File: config.mk
export PLATFORM = asap7
export DESIGN_NAME = writeback_arbiter
export DESIGN_NICKNAME = d
export VERILOG_FILES = /design/src/rtl/writeback_arbiter.sv
export SDC_FILE = /design/constraint.sdc
export NUM_CORES = 1
export LEC_CHECK = 0
export BUFFER_PORTS_ARGS = -buffer_cell BUFx2_ASAP7_75t_R
export CAP_MARGIN = 20
export CORE_MARGIN = 1
export CORE_UTILIZATION = 49
export CORNER = BC
export DETAILED_ROUTE_END_ITERATION = 8
export MAX_ROUTING_LAYER = M5
export PLACE_DENSITY_LB_ADDON = 0.2
export SLEW_MARGIN = 20
export SYNTH_ARGS = -nofsm -noshare
export SYNTH_HDL_FRONTEND = slang
export SYNTH_SLANG_ARGS = --single-unit
File: constraint.sdc
# times in ps, capacitances in fF
create_clock -name clk -period 210 [get_ports clk]
set_input_delay 31.5 -clock clk [delete_from_list [all_inputs] [get_ports clk]]
set_output_delay 31.5 -clock clk [all_outputs]
set_load 2 [all_outputs]
File: src/rtl/writeback_arbiter.sv
// writeback_arbiter: merges the integer pipe, the mul/div unit and the FPU
// onto the single register-file write port. The mul and fpu results each wait
// in a one-entry holding register. When both are held, a round-robin pointer
// picks between them. A held entry that keeps losing to the integer pipe stalls
// that pipe until the entry is written.
// Optional feature macro: WB_PERF_EN adds the perf_stall_cnt,
// perf_conflict_cnt and perf_x0_drop_cnt output counters.
module writeback_arbiter #(
  parameter int STARVE_LIMIT = 4,
  parameter int XLEN         = 32
) (
  input  logic            clk,
  input  logic            rst,
  input  logic            int_valid,
  input  logic [4:0]      int_rd,
  input  logic [XLEN-1:0] int_data,
  input  logic            mul_valid,
  output logic            mul_ready,
  input  logic [4:0]      mul_rd,
  input  logic [XLEN-1:0] mul_data,
  input  logic            fpu_valid,
  output logic            fpu_ready,
  input  logic [4:0]      fpu_rd,
  input  logic [XLEN-1:0] fpu_data,
  input  logic            fpu_to_fpr,
  output logic            stall_int,
  output logic [4:0]      write_reg,
  output logic [XLEN-1:0] write_data,
  output logic            reg_write,
  output logic            FPR_GPR_sel
`ifdef WB_PERF_EN
  ,
  output logic [31:0]     perf_stall_cnt,
  output logic [31:0]     perf_conflict_cnt,
  output logic [31:0]     perf_x0_drop_cnt
`endif
);

  localparam int WW = (STARVE_LIMIT < 1) ? 1 : $clog2(STARVE_LIMIT + 1);
  localparam logic [WW-1:0] LIMIT = WW'(STARVE_LIMIT);

  // Entry index 0 is mul/div and entry index 1 is the FPU.
  logic [1:0]            in_valid;
  logic [1:0][4:0]       in_rd;
  logic [1:0][XLEN-1:0]  in_data;
  logic [1:0]            in_fpr;

  logic [1:0]            full;
  logic [1:0][4:0]       ent_rd;
  logic [1:0][XLEN-1:0]  ent_data;
  logic [1:0]            ent_fpr;
  logic [1:0][WW-1:0]    wait_next;

  logic                  ptr_reg;     // 0 = mul is next, 1 = fpu is next
  logic                  int_grant;
  logic [1:0]            ent_grant;
  logic                  any_grant;
  logic                  x0_drop;
  logic [4:0]            win_rd;
  logic [XLEN-1:0]       win_data;
  logic                  win_fpr;

  assign in_valid = {fpu_valid, mul_valid};
  assign in_rd    = {fpu_rd, mul_rd};
  assign in_data  = {fpu_data, mul_data};
  assign in_fpr   = {fpu_to_fpr, 1'b0};   // mul results always target the GPR file

  // Ready depends only on the stored occupancy, never on the incoming valid.
  assign mul_ready = ~full[0];
  assign fpu_ready = ~full[1];

  // Grant selection: an unstalled int result wins, then the held entries (round robin).
  always_comb begin
    int_grant = int_valid && !stall_int;
    ent_grant = 2'b00;
    if (!int_grant) begin
      if (full == 2'b11) begin
        ent_grant = ptr_reg ? 2'b10 : 2'b01;
      end else begin
        ent_grant = full;
      end
    end
  end

  // Winner data mux feeding the output register.
  always_comb begin
    win_rd   = int_rd;
    win_data = int_data;
    win_fpr  = 1'b0;
    if (ent_grant[1]) begin
      win_rd   = ent_rd[1];
      win_data = ent_data[1];
      win_fpr  = ent_fpr[1];
    end else if (ent_grant[0]) begin
      win_rd   = ent_rd[0];
      win_data = ent_data[0];
      win_fpr  = ent_fpr[0];
    end
  end

  assign any_grant = int_grant || (ent_grant != 2'b00);
  // A GPR write to x0 consumes the grant but never reaches the register file.
  assign x0_drop   = any_grant && !win_fpr && (win_rd == 5'd0);

  genvar gi;
  generate
    for (gi = 0; gi < 2; gi++) begin : g_entry
      logic            full_reg;
      logic [4:0]      rd_reg;
      logic [XLEN-1:0] data_reg;
      logic            fpr_reg;
      logic [WW-1:0]   wait_reg;
      logic [WW-1:0]   wait_calc;

      // Wait counter: counts lost cycles while held, saturating; clears when empty or granted.
      always_comb begin
        wait_calc = '0;
        if (full_reg && !ent_grant[gi]) begin
          wait_calc = (wait_reg < LIMIT) ? wait_reg + WW'(1) : wait_reg;
        end
      end

      // Holding register: frees on grant, captures on valid while empty.
      always_ff @(posedge clk) begin
        if (rst) begin
          full_reg <= 1'b0;
          rd_reg   <= '0;
          data_reg <= '0;
          fpr_reg  <= 1'b0;
          wait_reg <= '0;
        end else begin
          if (ent_grant[gi]) begin
            full_reg <= 1'b0;
          end else if (in_valid[gi] && !full_reg) begin
            full_reg <= 1'b1;
            rd_reg   <= in_rd[gi];
            data_reg <= in_data[gi];
            fpr_reg  <= in_fpr[gi];
          end
          wait_reg <= wait_calc;
        end
      end

      assign full[gi]      = full_reg;
      assign ent_rd[gi]    = rd_reg;
      assign ent_data[gi]  = data_reg;
      assign ent_fpr[gi]   = fpr_reg;
      assign wait_next[gi] = wait_calc;
    end
  endgenerate

  // Stall mirrors the saturated counters, so it drops at the same edge the starved entry is written.
  always_ff @(posedge clk) begin
    if (rst) begin
      stall_int <= 1'b0;
    end else begin
      stall_int <= (wait_next[0] >= LIMIT) || (wait_next[1] >= LIMIT);
    end
  end

  // Round-robin pointer moves to the other entry after an entry grant.
  always_ff @(posedge clk) begin
    if (rst) begin
      ptr_reg <= 1'b0;
    end else if (ent_grant[0]) begin
      ptr_reg <= 1'b1;
    end else if (ent_grant[1]) begin
      ptr_reg <= 1'b0;
    end
  end

  // Output register: one cycle after the grant; the address/data hold when nothing is written.
  always_ff @(posedge clk) begin
    if (rst) begin
      reg_write   <= 1'b0;
      write_reg   <= '0;
      write_data  <= '0;
      FPR_GPR_sel <= 1'b0;
    end else begin
      reg_write <= any_grant && !x0_drop;
      if (any_grant && !x0_drop) begin
        write_reg   <= win_rd;
        write_data  <= win_data;
        FPR_GPR_sel <= win_fpr;
      end
    end
  end

`ifdef WB_PERF_EN
  logic conflict;
  assign conflict = (int_valid && full[0]) || (int_valid && full[1]) || (full[0] && full[1]);

  // Performance counters, free-running and wrapping.
  always_ff @(posedge clk) begin
    if (rst) begin
      perf_stall_cnt    <= '0;
      perf_conflict_cnt <= '0;
      perf_x0_drop_cnt  <= '0;
    end else begin
      if (stall_int) perf_stall_cnt <= perf_stall_cnt + 32'd1;
      if (conflict)  perf_conflict_cnt <= perf_conflict_cnt + 32'd1;
      if (x0_drop)   perf_x0_drop_cnt <= perf_x0_drop_cnt + 32'd1;
    end
  end
`endif

`ifndef SYNTHESIS
  // Flags an int result offered while the pipe is stalled; that result is lost.
  always_ff @(posedge clk) begin
    if (!rst) begin
      assert (!(int_valid && stall_int))
        else $error("writeback_arbiter: int_valid asserted while stall_int is high");
    end
  end
`endif

endmodule

==> out/metrics.cfg, run 1 <==
[clocking]
clock_sinks=124
cts_tree=built
clock_tree.buffer_depth=2
clock_tree.htree_level_count=4
root_buffer=BUFx4_ASAP7_75t_R
clock_latency_ps=62
cts_buffers=17
clkTransAtPathRegs_ps=11

[timing]
timing_hold_violations_final=0
grt_setup_unrepaired=true
maxSlewViolCount=0
setup_viol=39
period_minus_slack_ps=229
fin_ws_ps=-19.2
max_freq_mhz=4360
slew_headroom=0.744
timing_worst_slew_pin_value_ps=81.8
timing.clock.skew_ps=5.12
timing.final.crit_share=1.09

[power_and_ir_drop]
total_power_mw=2.70
net-switching-power_mw=0.653
pwr-share-seq=0.392
irDropWorstVdd_uv=7470
switching_share=0.242
power.share.combinational=0.195
power.internal_mw=2.05
p_clk_frac=0.413
powerDensity_nw_per_um2=25100
total_leakage_power_nw=65.4

[floorplanning]
die_height_um=14.8
ioPinCount=159
core.rowCount=47
placeableCoreArea_um2=162
dieArea_um2=220
start_util=0.498
floorplan.die.width_um=14.8

[detailed_routing]
via_per_inst=6.85
drt.antenna.violating_nets=0
finalWirelength_um=1900
num_vias=6524
dr_wl_m4_um=167
routed_wire_length_per_instance_um=1.99
route.layer.m2.wl_um=736
detailroute.wirelength.m3_um=886
drtPass1Iterations=4
drt_drc_violations_left=0
drt_iter0_drc=178

[synthesis]
synth.yosys.warnings=1
share_of_the_yosys_chip_area_belonging_to_registers=0.449
ys.flop_type=DFFHQNx1_ASAP7_75t_R
synth_cell_types=27
mappedNetlistArea_um2=80.6
synth_fa_ha_area_frac=0
synth.ff_latch_count=124
async_flop_share=0
yosys.area_share.simple=0.152
synth_compound_area_frac=0.300
post_synth_inst_count=580
synth_area_per_cell_um2=0.139
synth_fp_nets=697
combinational_family_with_the_most_area_after_synthesis=compound AO/OA/AOI/OAI gates
synthXorXnorAreaFrac=0.00398

[outcome]
failed_checks=negative setup slack
status=complete, but fails checks

[layout]
area.growth.synth_to_final_pct=33.7
largest_register_ffs=64
layout_common_cells=BUFx2_ASAP7_75t_R, DFFHQNx1_ASAP7_75t_R, OA211x2_ASAP7_75t_R
fillers=813
final_net_count=964
drive_above_1_share=0.551
layout_commonest_cell=BUFx2_ASAP7_75t_R
antennaDiodeCount=0

[worst_setup_path]
timing.critical_path.to_type=register
start_kind=register
timing.critical_path.fanout_max=15
crit_type=reg2reg
timing.critical_path.required_ps=257
data_arrival_time_of_the_worst_path_ps=276
ff2ff_setup_slack_ps=-19

[placement]
io_buffer_count=158
pre_cts_slack_ps=-12.7
place_hpwl_um=1290
gp_congestion=0.618

[grt]
grt_start_max_net_pins=85
grt.total_usage=0.135
grt_pass1_vias=6174
grt-ovfl-total=0
wire_length_of_the_first_global_routing_pass_um=2980

[min_path]
hp-class=in2reg

[run]
timing.max_cap.violations=0

-- repair_timing --
action                                  4_1_cts  5_1_grt
gates cloned                                  3        0
gates resized for setup                      15        4
hold endpoints to repair                     78       18
pin swaps                                    22        8
endpoints found under the setup margin       39       39
hold buffers                                 78       18
setup buffers                                 2        8
-- final cells by class --
cell class	count	area (um^2)	area share
inverters	62	2.74	0.0255
clock buffers	30	5.77	0.0536
flip-flops and latches	124	36.2	0.336
clock inverters	1	0.0729	0.000677
well taps	94	2.74	0.0255
multi-input cells	345	36.9	0.343
repair buffers	297	23.2	0.216
-- logic make-up (layout without fill, tap and decap cells) --
group	count (synthesis)	count (layout)
AOI/OAI and AO/OA	204	204
xor gates and xnor gates	2	2
buffers and inverters	111	390
DFF	124	124
and+or+nand+nor	139	139
-- power by group through the flow --
stage	clock, mW	combinational (mW)	sequential (mW)
floorplan	0	0.359	1.08
finish	1.12	0.525	1.06
detailed placement	0	0.469	1.08
global route	1.15	0.548	1.06
global placement	0	0.466	1.08
CTS	1.12	0.514	1.06
-- per-layer routing --
layer,part of all wire,track usage
M7,0,-
M2,0.39,0.237
M6,0,-
M3,0.47,0.198
M4,0.088,0.0271
M5,0.056,0.0455
-- cells in the mapped netlist (2+ instances only) --
master	instances	area [um^2]
AO21x1_ASAP7_75t_R	35	3.06
AO222x2_ASAP7_75t_R	4	0.700
NOR2x1_ASAP7_75t_R	7	0.612
AOI21x1_ASAP7_75t_R	4	0.467
INVx1_ASAP7_75t_R	61	2.67
OR3x1_ASAP7_75t_R	4	0.350
AO32x1_ASAP7_75t_R	6	0.700
XNOR2x2_ASAP7_75t_R	2	0.321
OAI22x1_ASAP7_75t_R	31	4.52
AND5x1_ASAP7_75t_R	2	0.233
OA222x2_ASAP7_75t_R	4	0.700
AO21x2_ASAP7_75t_R	3	0.306
BUFx12f_ASAP7_75t_R	6	1.57
DFFHQNx1_ASAP7_75t_R	124	36.2
NAND2x1_ASAP7_75t_R	113	9.89
OR2x2_ASAP7_75t_R	6	0.525
OA211x2_ASAP7_75t_R	111	12.9
BUFx2_ASAP7_75t_R	40	2.92
OA21x2_ASAP7_75t_R	3	0.306
OAI21x1_ASAP7_75t_R	2	0.233
AND2x2_ASAP7_75t_R	2	0.175
BUFx6f_ASAP7_75t_R	3	0.437
AND3x1_ASAP7_75t_R	3	0.262
-- critical path, cell delays in order (launching register included) --
cell                  delay (ps)
DFFHQNx2_ASAP7_75t_R          47
AO21x2_ASAP7_75t_R            24
AO21x2_ASAP7_75t_R            24
OA222x2_ASAP7_75t_R           22
OR4x1_ASAP7_75t_R             31
OA31x2_ASAP7_75t_R            22
BUFx6f_ASAP7_75t_R            19
OAI22x1_ASAP7_75t_R           15
-- path summary, 6_finish.rpt --
| kind | from | endpoint | cells after the start |
|---|---|---|---|
| worst max-delay path | g_entry[1].full_reg$_SDFFE_PP0P_ | write_data[9]$_SDFFE_PP0P_ | 7 |
| worst min register to register | write_data[21]$_SDFFE_PP0P_ | write_data[21]$_SDFFE_PP0P_ | 1 |
| worst max register to register | g_entry[1].full_reg$_SDFFE_PP0P_ | write_data[9]$_SDFFE_PP0P_ | 7 |
| worst min-delay path | mul_rd[4] | g_entry[0].rd_reg[4]$_SDFFE_PP0P_ | 3 |
-- stage by stage --
stage	hold slack, ps	std cells	area [um^2]	setup TNS (ps)	utilization
finish	1.62	953	108	-498	0.666
global route	0.0170	953	108	-731	0.666
CTS	0.564	929	106	-379	0.654
detailed placement	35.3	815	93.3	-388	0.577
global placement	35.0	815	93.3	-300	0.577
floorplan	34.0	580	80.6	-820	-
Power figures use the tool's default switching activity.
==> run 2: changes to the inputs <==
- SETUP_SLACK_MARGIN: not set -> 50.0
==> run 2 against run 1 <==
Compared with the run above: the flow still finishes with violations (negative setup slack); critical path depth rose by 1; sequential cell count did not move; wire length rose by 6.5%; core utilization grew 2.8 points; first-iteration DRC count shrank 13%; die area stayed put.
==> out/metrics.cfg, run 2 (synthesized netlist as in run 1, its figures left out) <==
[layout]
area.growth.synth_to_final_pct=39.3
final_util=0.694  ; +0.0282
multiInputGateArea_um2=37.5  ; +1.4%
register_area_um2=36.2  ; about the same
antennaDiodeCount=0  ; unchanged
finish.instance_area_um2=112  ; +4.2%
layout_commonest_cell=BUFx2_ASAP7_75t_R
final_net_count=1001  ; +3.8%
fillers=809  ; -0.49%
drive_above_1_share=0.570  ; +0.0190
largest_register_ffs=64  ; unchanged
layout_common_cells=BUFx2_ASAP7_75t_R, DFFHQNx1_ASAP7_75t_R, NAND2x1_ASAP7_75t_R

[clocking]
cts_buffers=17  ; unchanged
root_buffer=BUFx4_ASAP7_75t_R
clock_sinks=124  ; unchanged
cts_tree=built
clock_tree.htree_level_count=4  ; unchanged
clock_latency_ps=61  ; about the same
clock_tree.buffer_depth=2  ; unchanged
clkTransAtPathRegs_ps=11  ; about the same

[detailed_routing]
drt.antenna.violating_nets=0  ; unchanged
routed_wire_length_per_instance_um=2.04  ; +2.4%
drtPass1Iterations=4  ; unchanged
num_vias=6802  ; +4.3%
via_per_inst=6.86  ; +0.26%
drt_iter0_drc=155  ; -13%
finalWirelength_um=2020  ; +6.5%
drt_drc_violations_left=0  ; unchanged

[timing]
maxSlewViolCount=0  ; unchanged
timing.clock.skew_ps=3.65  ; -1.47 ps
slew_headroom=0.757  ; +0.0124
max_freq_mhz=4400  ; +0.78%
timing.final.crit_share=1.08  ; -0.00839
setup_viol=35  ; -10%
timing_worst_slew_pin_value_ps=77.8  ; -3.96 ps
timing_hold_violations_final=0  ; unchanged
period_minus_slack_ps=227  ; -1.76 ps
fin_ws_ps=-17.4  ; +1.76 ps
grt_setup_unrepaired=true

[floorplanning]
start_util=0.498  ; unchanged
ioPinCount=159  ; unchanged
dieArea_um2=220  ; unchanged
core.rowCount=47  ; unchanged
placeableCoreArea_um2=162  ; unchanged
die_height_um=14.8  ; unchanged
floorplan.die.width_um=14.8  ; unchanged

[placement]
io_buffer_count=158  ; unchanged
placed_area_um2=93.6  ; +0.28%
gp_congestion=0.612  ; -0.97%
pre_cts_slack_ps=-14.4  ; -1.67 ps
place_hpwl_um=1330  ; +3.0%

[worst_setup_path]
timing.critical_path.to_type=register
timing.critical_path.required_ps=258  ; about the same
timing.critical_path.fanout_max=12  ; -3
start_kind=register
crit_type=reg2reg
data_arrival_time_of_the_worst_path_ps=276  ; about the same

[outcome]
status=complete, but fails checks
failed_checks=negative setup slack

[grt]
grt.total_usage=0.138  ; +0.00352
grt_start_max_net_pins=52  ; -39%
grt-ovfl-total=0  ; unchanged
wire_length_of_the_first_global_routing_pass_um=3040  ; +2.1%
grt_pass1_vias=6381  ; +3.4%

[power_and_ir_drop]
switching_share=0.248  ; +0.00616
p_clk_frac=0.395  ; -0.018
total_power_mw=2.72  ; +0.82%
total_leakage_power_nw=71.1  ; +8.7%
irDropWorstVdd_uv=7640  ; +2.3%
pwr-share-seq=0.387  ; -0.005
powerDensity_nw_per_um2=24300  ; -3.3%
net-switching-power_mw=0.675  ; +3.4%
power.internal_mw=2.05  ; about the same
power.share.combinational=0.217  ; +0.022

[run]
timing.max_cap.violations=0  ; unchanged

[min_path]
hp-class=in2reg

## run 2: changes by cell type in the layout (fill, tap and decap cells not counted), moves of 2 or more
cell | previous run | this run
BUFx12f_ASAP7_75t_R | 1 | 4
AND5x2_ASAP7_75t_R | 0 | 2
BUFx6f_ASAP7_75t_R | 10 | 17
INVx3_ASAP7_75t_R | 1 | 3
BUFx12_ASAP7_75t_R | 6 | 4
INVx2_ASAP7_75t_R | 2 | 0
BUFx3_ASAP7_75t_R | 28 | 81
NAND2x1_ASAP7_75t_R | 110 | 112
BUFx2_ASAP7_75t_R | 257 | 232
AND5x1_ASAP7_75t_R | 2 | 0
## run 2: worst max-delay path, cell delays in order, from the launching register on
cell	delay, ps
DFFHQNx1_ASAP7_75t_R	41
BUFx3_ASAP7_75t_R	18
AOI21x1_ASAP7_75t_R	19
NAND2x2_ASAP7_75t_R	14
OA222x2_ASAP7_75t_R	25
OR4x1_ASAP7_75t_R	32
OA31x2_ASAP7_75t_R	25
BUFx6f_ASAP7_75t_R	21
OAI22x1_ASAP7_75t_R	13
## run 2: timing repair
item                                    CTS  global route
gates cloned                              3             4
hold buffers                             78            14
gates resized for setup                  25            35
endpoints found under the setup margin  109           128
setup buffers                            16            27
hold endpoints to repair                 78            14
pin swaps                                 8            12
## run 2: power groups by stage
stage / sequential (mW) / clock [mW] / combinational [mW]
6_report: 1.05 / 1.08 / 0.592
5_1_grt: 1.06 / 1.11 / 0.613
4_1_cts: 1.06 / 1.08 / 0.533
3_5_place_dp: 1.08 / 0 / 0.471
3_3_place_gp: 1.08 / 0 / 0.468
2_1_floorplan: 1.08 / 0 / 0.362
## run 2: per-layer routing
layer	global-route usage	wire length (um)	vias up
M7	-	0	-
M6	-	0	0
M5	0.0453	104	0
M4	0.0305	170	112
M3	0.209	966	439
M2	0.234	780	3601
M1	-	-	2650
## run 2: final timing paths
check | cells past startpoint | slack (ps) | endpoint | startpoint
worst max-delay path | 8 | -17 | write_data[9]$_SDFFE_PP0P_ | stall_int$_SDFF_PP0_
worst min-delay path | 3 | 2 | g_entry[0].data_reg[8]$_SDFFE_PP0P_ | mul_data[8]
worst max register to register | 8 | -17 | write_data[9]$_SDFFE_PP0P_ | stall_int$_SDFF_PP0_
worst min register to register | 1 | 36 | write_data[31]$_SDFFE_PP0P_ | write_data[31]$_SDFFE_PP0P_
## run 2: layout make-up
type / count / share of cell area
timing repair buffer: 332 / 0.245
sequential: 124 / 0.322
inverter: 62 / 0.0244
clock inverter: 2 / 0.00130
clock buffer: 30 / 0.0490
multi-input combinational: 347 / 0.334
tap: 94 / 0.0244
## run 2: through the flow
step	setup TNS (ps)	hold slack, ps	std cells
after global routing	-652	0.00745	991
final	-465	2.27	991
after global placement	-294	35.1	817
after detailed placement	-406	35.4	817
after floorplan	-820	34.0	580
after CTS	-389	0.276	946
==> run 3: changes to the inputs <==
- PLACE_DENSITY_LB_ADDON: 0.2 -> 0.15
- RECOVER_POWER: not set -> 25
==> run 3 against run 2 <==
Compared with the run above: the flow still finishes with violations (negative setup slack); sequential power about the same; clock skew decreased by 0.059 ps; clock power decreased by 13%; maximum frequency increased by 0.80%; combinational power increased by 4.1%; cell count decreased by 0.40%; worst hold slack improved by 0.82 ps; critical path type unchanged.
==> out/metrics.cfg, run 3 (synthesized netlist as in run 1, its figures left out) <==
[worst_setup_path]
timing.critical_path.to_type=register
crit_type=reg2reg
worst_path_most_repeated_cell=AO21x2_ASAP7_75t_R
start_kind=register
data_arrival_time_of_the_worst_path_ps=273  ; -2 ps
timing.critical_path.cells=AO21x2 > AO21x2 > OA222x2 > OR4x1 > OA31x2 > BUFx4f > OAI22x1
timing.critical_path.required_ps=258  ; about the same
highest_cell_delay_on_the_worst_timing_path_ps=44  ; +3 ps
worst_path_max_delay_cell=DFFHQNx2_ASAP7_75t_R
timing.critical_path.fanout_max=7  ; -5

[layout]
fillers=820  ; +1.4%
area.growth.synth_to_final_pct=40.3
antennaDiodeCount=0  ; unchanged
finalNonFillerCells=987  ; -0.40%
layout_commonest_cell=BUFx2_ASAP7_75t_R
layout_common_cells=BUFx2_ASAP7_75t_R, DFFHQNx1_ASAP7_75t_R, OA211x2_ASAP7_75t_R
largest_register_ffs=64  ; unchanged
final_util=0.699  ; +0.00487
final_net_count=1001  ; unchanged
drive_above_1_share=0.596  ; +0.0261

[floorplanning]
core.rowCount=47  ; unchanged
die_height_um=14.8  ; unchanged
start_util=0.498  ; unchanged
floorplan.die.width_um=14.8  ; unchanged
dieArea_um2=220  ; unchanged
placeableCoreArea_um2=162  ; unchanged
ioPinCount=159  ; unchanged

[grt]
grt-ovfl-total=0  ; unchanged
grt_pass1_vias=6552  ; +2.7%
wire_length_of_the_first_global_routing_pass_um=3140  ; +3.4%
grt.total_usage=0.144  ; +0.00553
grt_start_max_net_pins=51  ; -1.9%

[timing]
timing_hold_violations_final=0  ; unchanged
timing_worst_slew_pin_value_ps=78.1  ; +0.235 ps
whs_ps=3.09  ; +0.819 ps
timing.clock.skew_ps=3.59  ; -0.0589 ps
max_freq_mhz=4430  ; +0.80%
period_minus_slack_ps=226  ; -1.81 ps
slew_headroom=0.756  ; about the same
maxSlewViolCount=0  ; unchanged
timing.final.crit_share=1.07  ; -0.00863
grt_setup_unrepaired=true
setup_tns_ps=-422  ; +43.1 ps
fin_ws_ps=-15.6  ; +1.81 ps
setup_viol=33  ; -5.7%

[placement]
placed_cells_incl_taps=813  ; -0.49%
place_hpwl_um=1340  ; +0.45%
io_buffer_count=158  ; unchanged
gp_congestion=0.624  ; +1.9%

[detailed_routing]
via_per_inst=6.91  ; +0.63%
finalWirelength_um=2030  ; +0.35%
drtPass1Iterations=6  ; +2
routed_wire_length_per_instance_um=2.06  ; +0.75%
drt_drc_violations_left=0  ; unchanged
drt.antenna.violating_nets=0  ; unchanged
route.layer.m2.wl_um=771  ; -1.2%
drt_iter0_drc=164  ; +5.8%
num_vias=6817  ; +0.22%
detailroute.wirelength.m3_um=973  ; +0.72%
dr_wl_m4_um=171  ; +0.59%

[clocking]
clkTransAtPathRegs_ps=10  ; about the same
clock_tree.buffer_depth=2  ; unchanged
cts_buffers=17  ; unchanged
clock_tree.htree_level_count=4  ; unchanged
root_buffer=BUFx4_ASAP7_75t_R
clock_latency_ps=61  ; about the same
cts_tree=built
clock_sinks=124  ; unchanged

[outcome]
status=complete, but fails checks
failed_checks=negative setup slack

[run]
timing.max_cap.violations=0  ; unchanged

[power_and_ir_drop]
total_leakage_power_nw=72.2  ; +1.4%
irDropWorstVdd_uv=7960  ; +4.2%
powerDensity_nw_per_um2=23200  ; -4.4%

[min_path]
hp-class=in2reg

run 3: power by group:
| part | internal, mW | switching [mW] |
|---|---|---|
| clock | 0.609 | 0.337 |
| sequential | 1.00 | 0.0595 |
| combinational | 0.351 | 0.264 |
| total | 1.96 | 0.661 |
run 3: final timing paths:
path         cells past startpoint  slack [ps]                             start                           endpoint
min                              3           3                         mul_rd[3]  g_entry[0].rd_reg[3]$_SDFFE_PP0P_
max reg2reg                      7         -16  g_entry[1].full_reg$_SDFFE_PP0P_        write_data[18]$_SDFFE_PP0P_
min reg2reg                      1          34       write_data[30]$_SDFFE_PP0P_        write_data[30]$_SDFFE_PP0P_
max                              7         -16  g_entry[1].full_reg$_SDFFE_PP0P_        write_data[18]$_SDFFE_PP0P_
run 3: worst max-delay path, delay by kind of cell (launching register included):
family	cells	cell delay, ps
compound gates	5	111
simple gates	1	32
flops	1	44
buf+inv	1	23
run 3: cell type report:
class	instances	area [um^2]	area share
Tap cell	94	2.74	0.0242
Sequential cell	124	36.2	0.320
Timing Repair Buffer	334	28.2	0.250
Multi-Input combinational cell	345	38.3	0.339
Inverter	62	2.77	0.0245
Clock buffer	28	4.78	0.0423
run 3: metrics by stage:
stage / total power, mW / instance area, um^2 / setup WS, ps
global placement: 1.55 / 93.4 / -9.12
detailed placement: 1.55 / 93.4 / -11.0
global route: 2.68 / 113 / -19.4
floorplan: 1.44 / 80.9 / -25.6
CTS: 2.58 / 109 / -11.4
finish: 2.62 / 113 / -15.6
run 3: routing by layer:
| metal | part of all wire | up-vias | GRT usage |
|---|---|---|---|
| M7 | 0 | - | - |
| M6 | 0 | 0 | - |
| M2 | 0.38 | 3580 | 0.241 |
| M3 | 0.48 | 464 | 0.220 |
| M1 | - | 2644 | - |
| M4 | 0.084 | 129 | 0.0298 |
| M5 | 0.056 | 0 | 0.0493 |
run 3: timing repair:
| item | in CTS | in global routing |
|---|---|---|
| endpoints found under the hold margin | 77 | 12 |
| endpoints found under the setup margin | 120 | 121 |
| setup buffers | 19 | 26 |
| pin swaps | 22 | 23 |
| hold buffers | 77 | 12 |
| resized for setup | 67 | 31 |
| gates cloned | 8 | 4 |
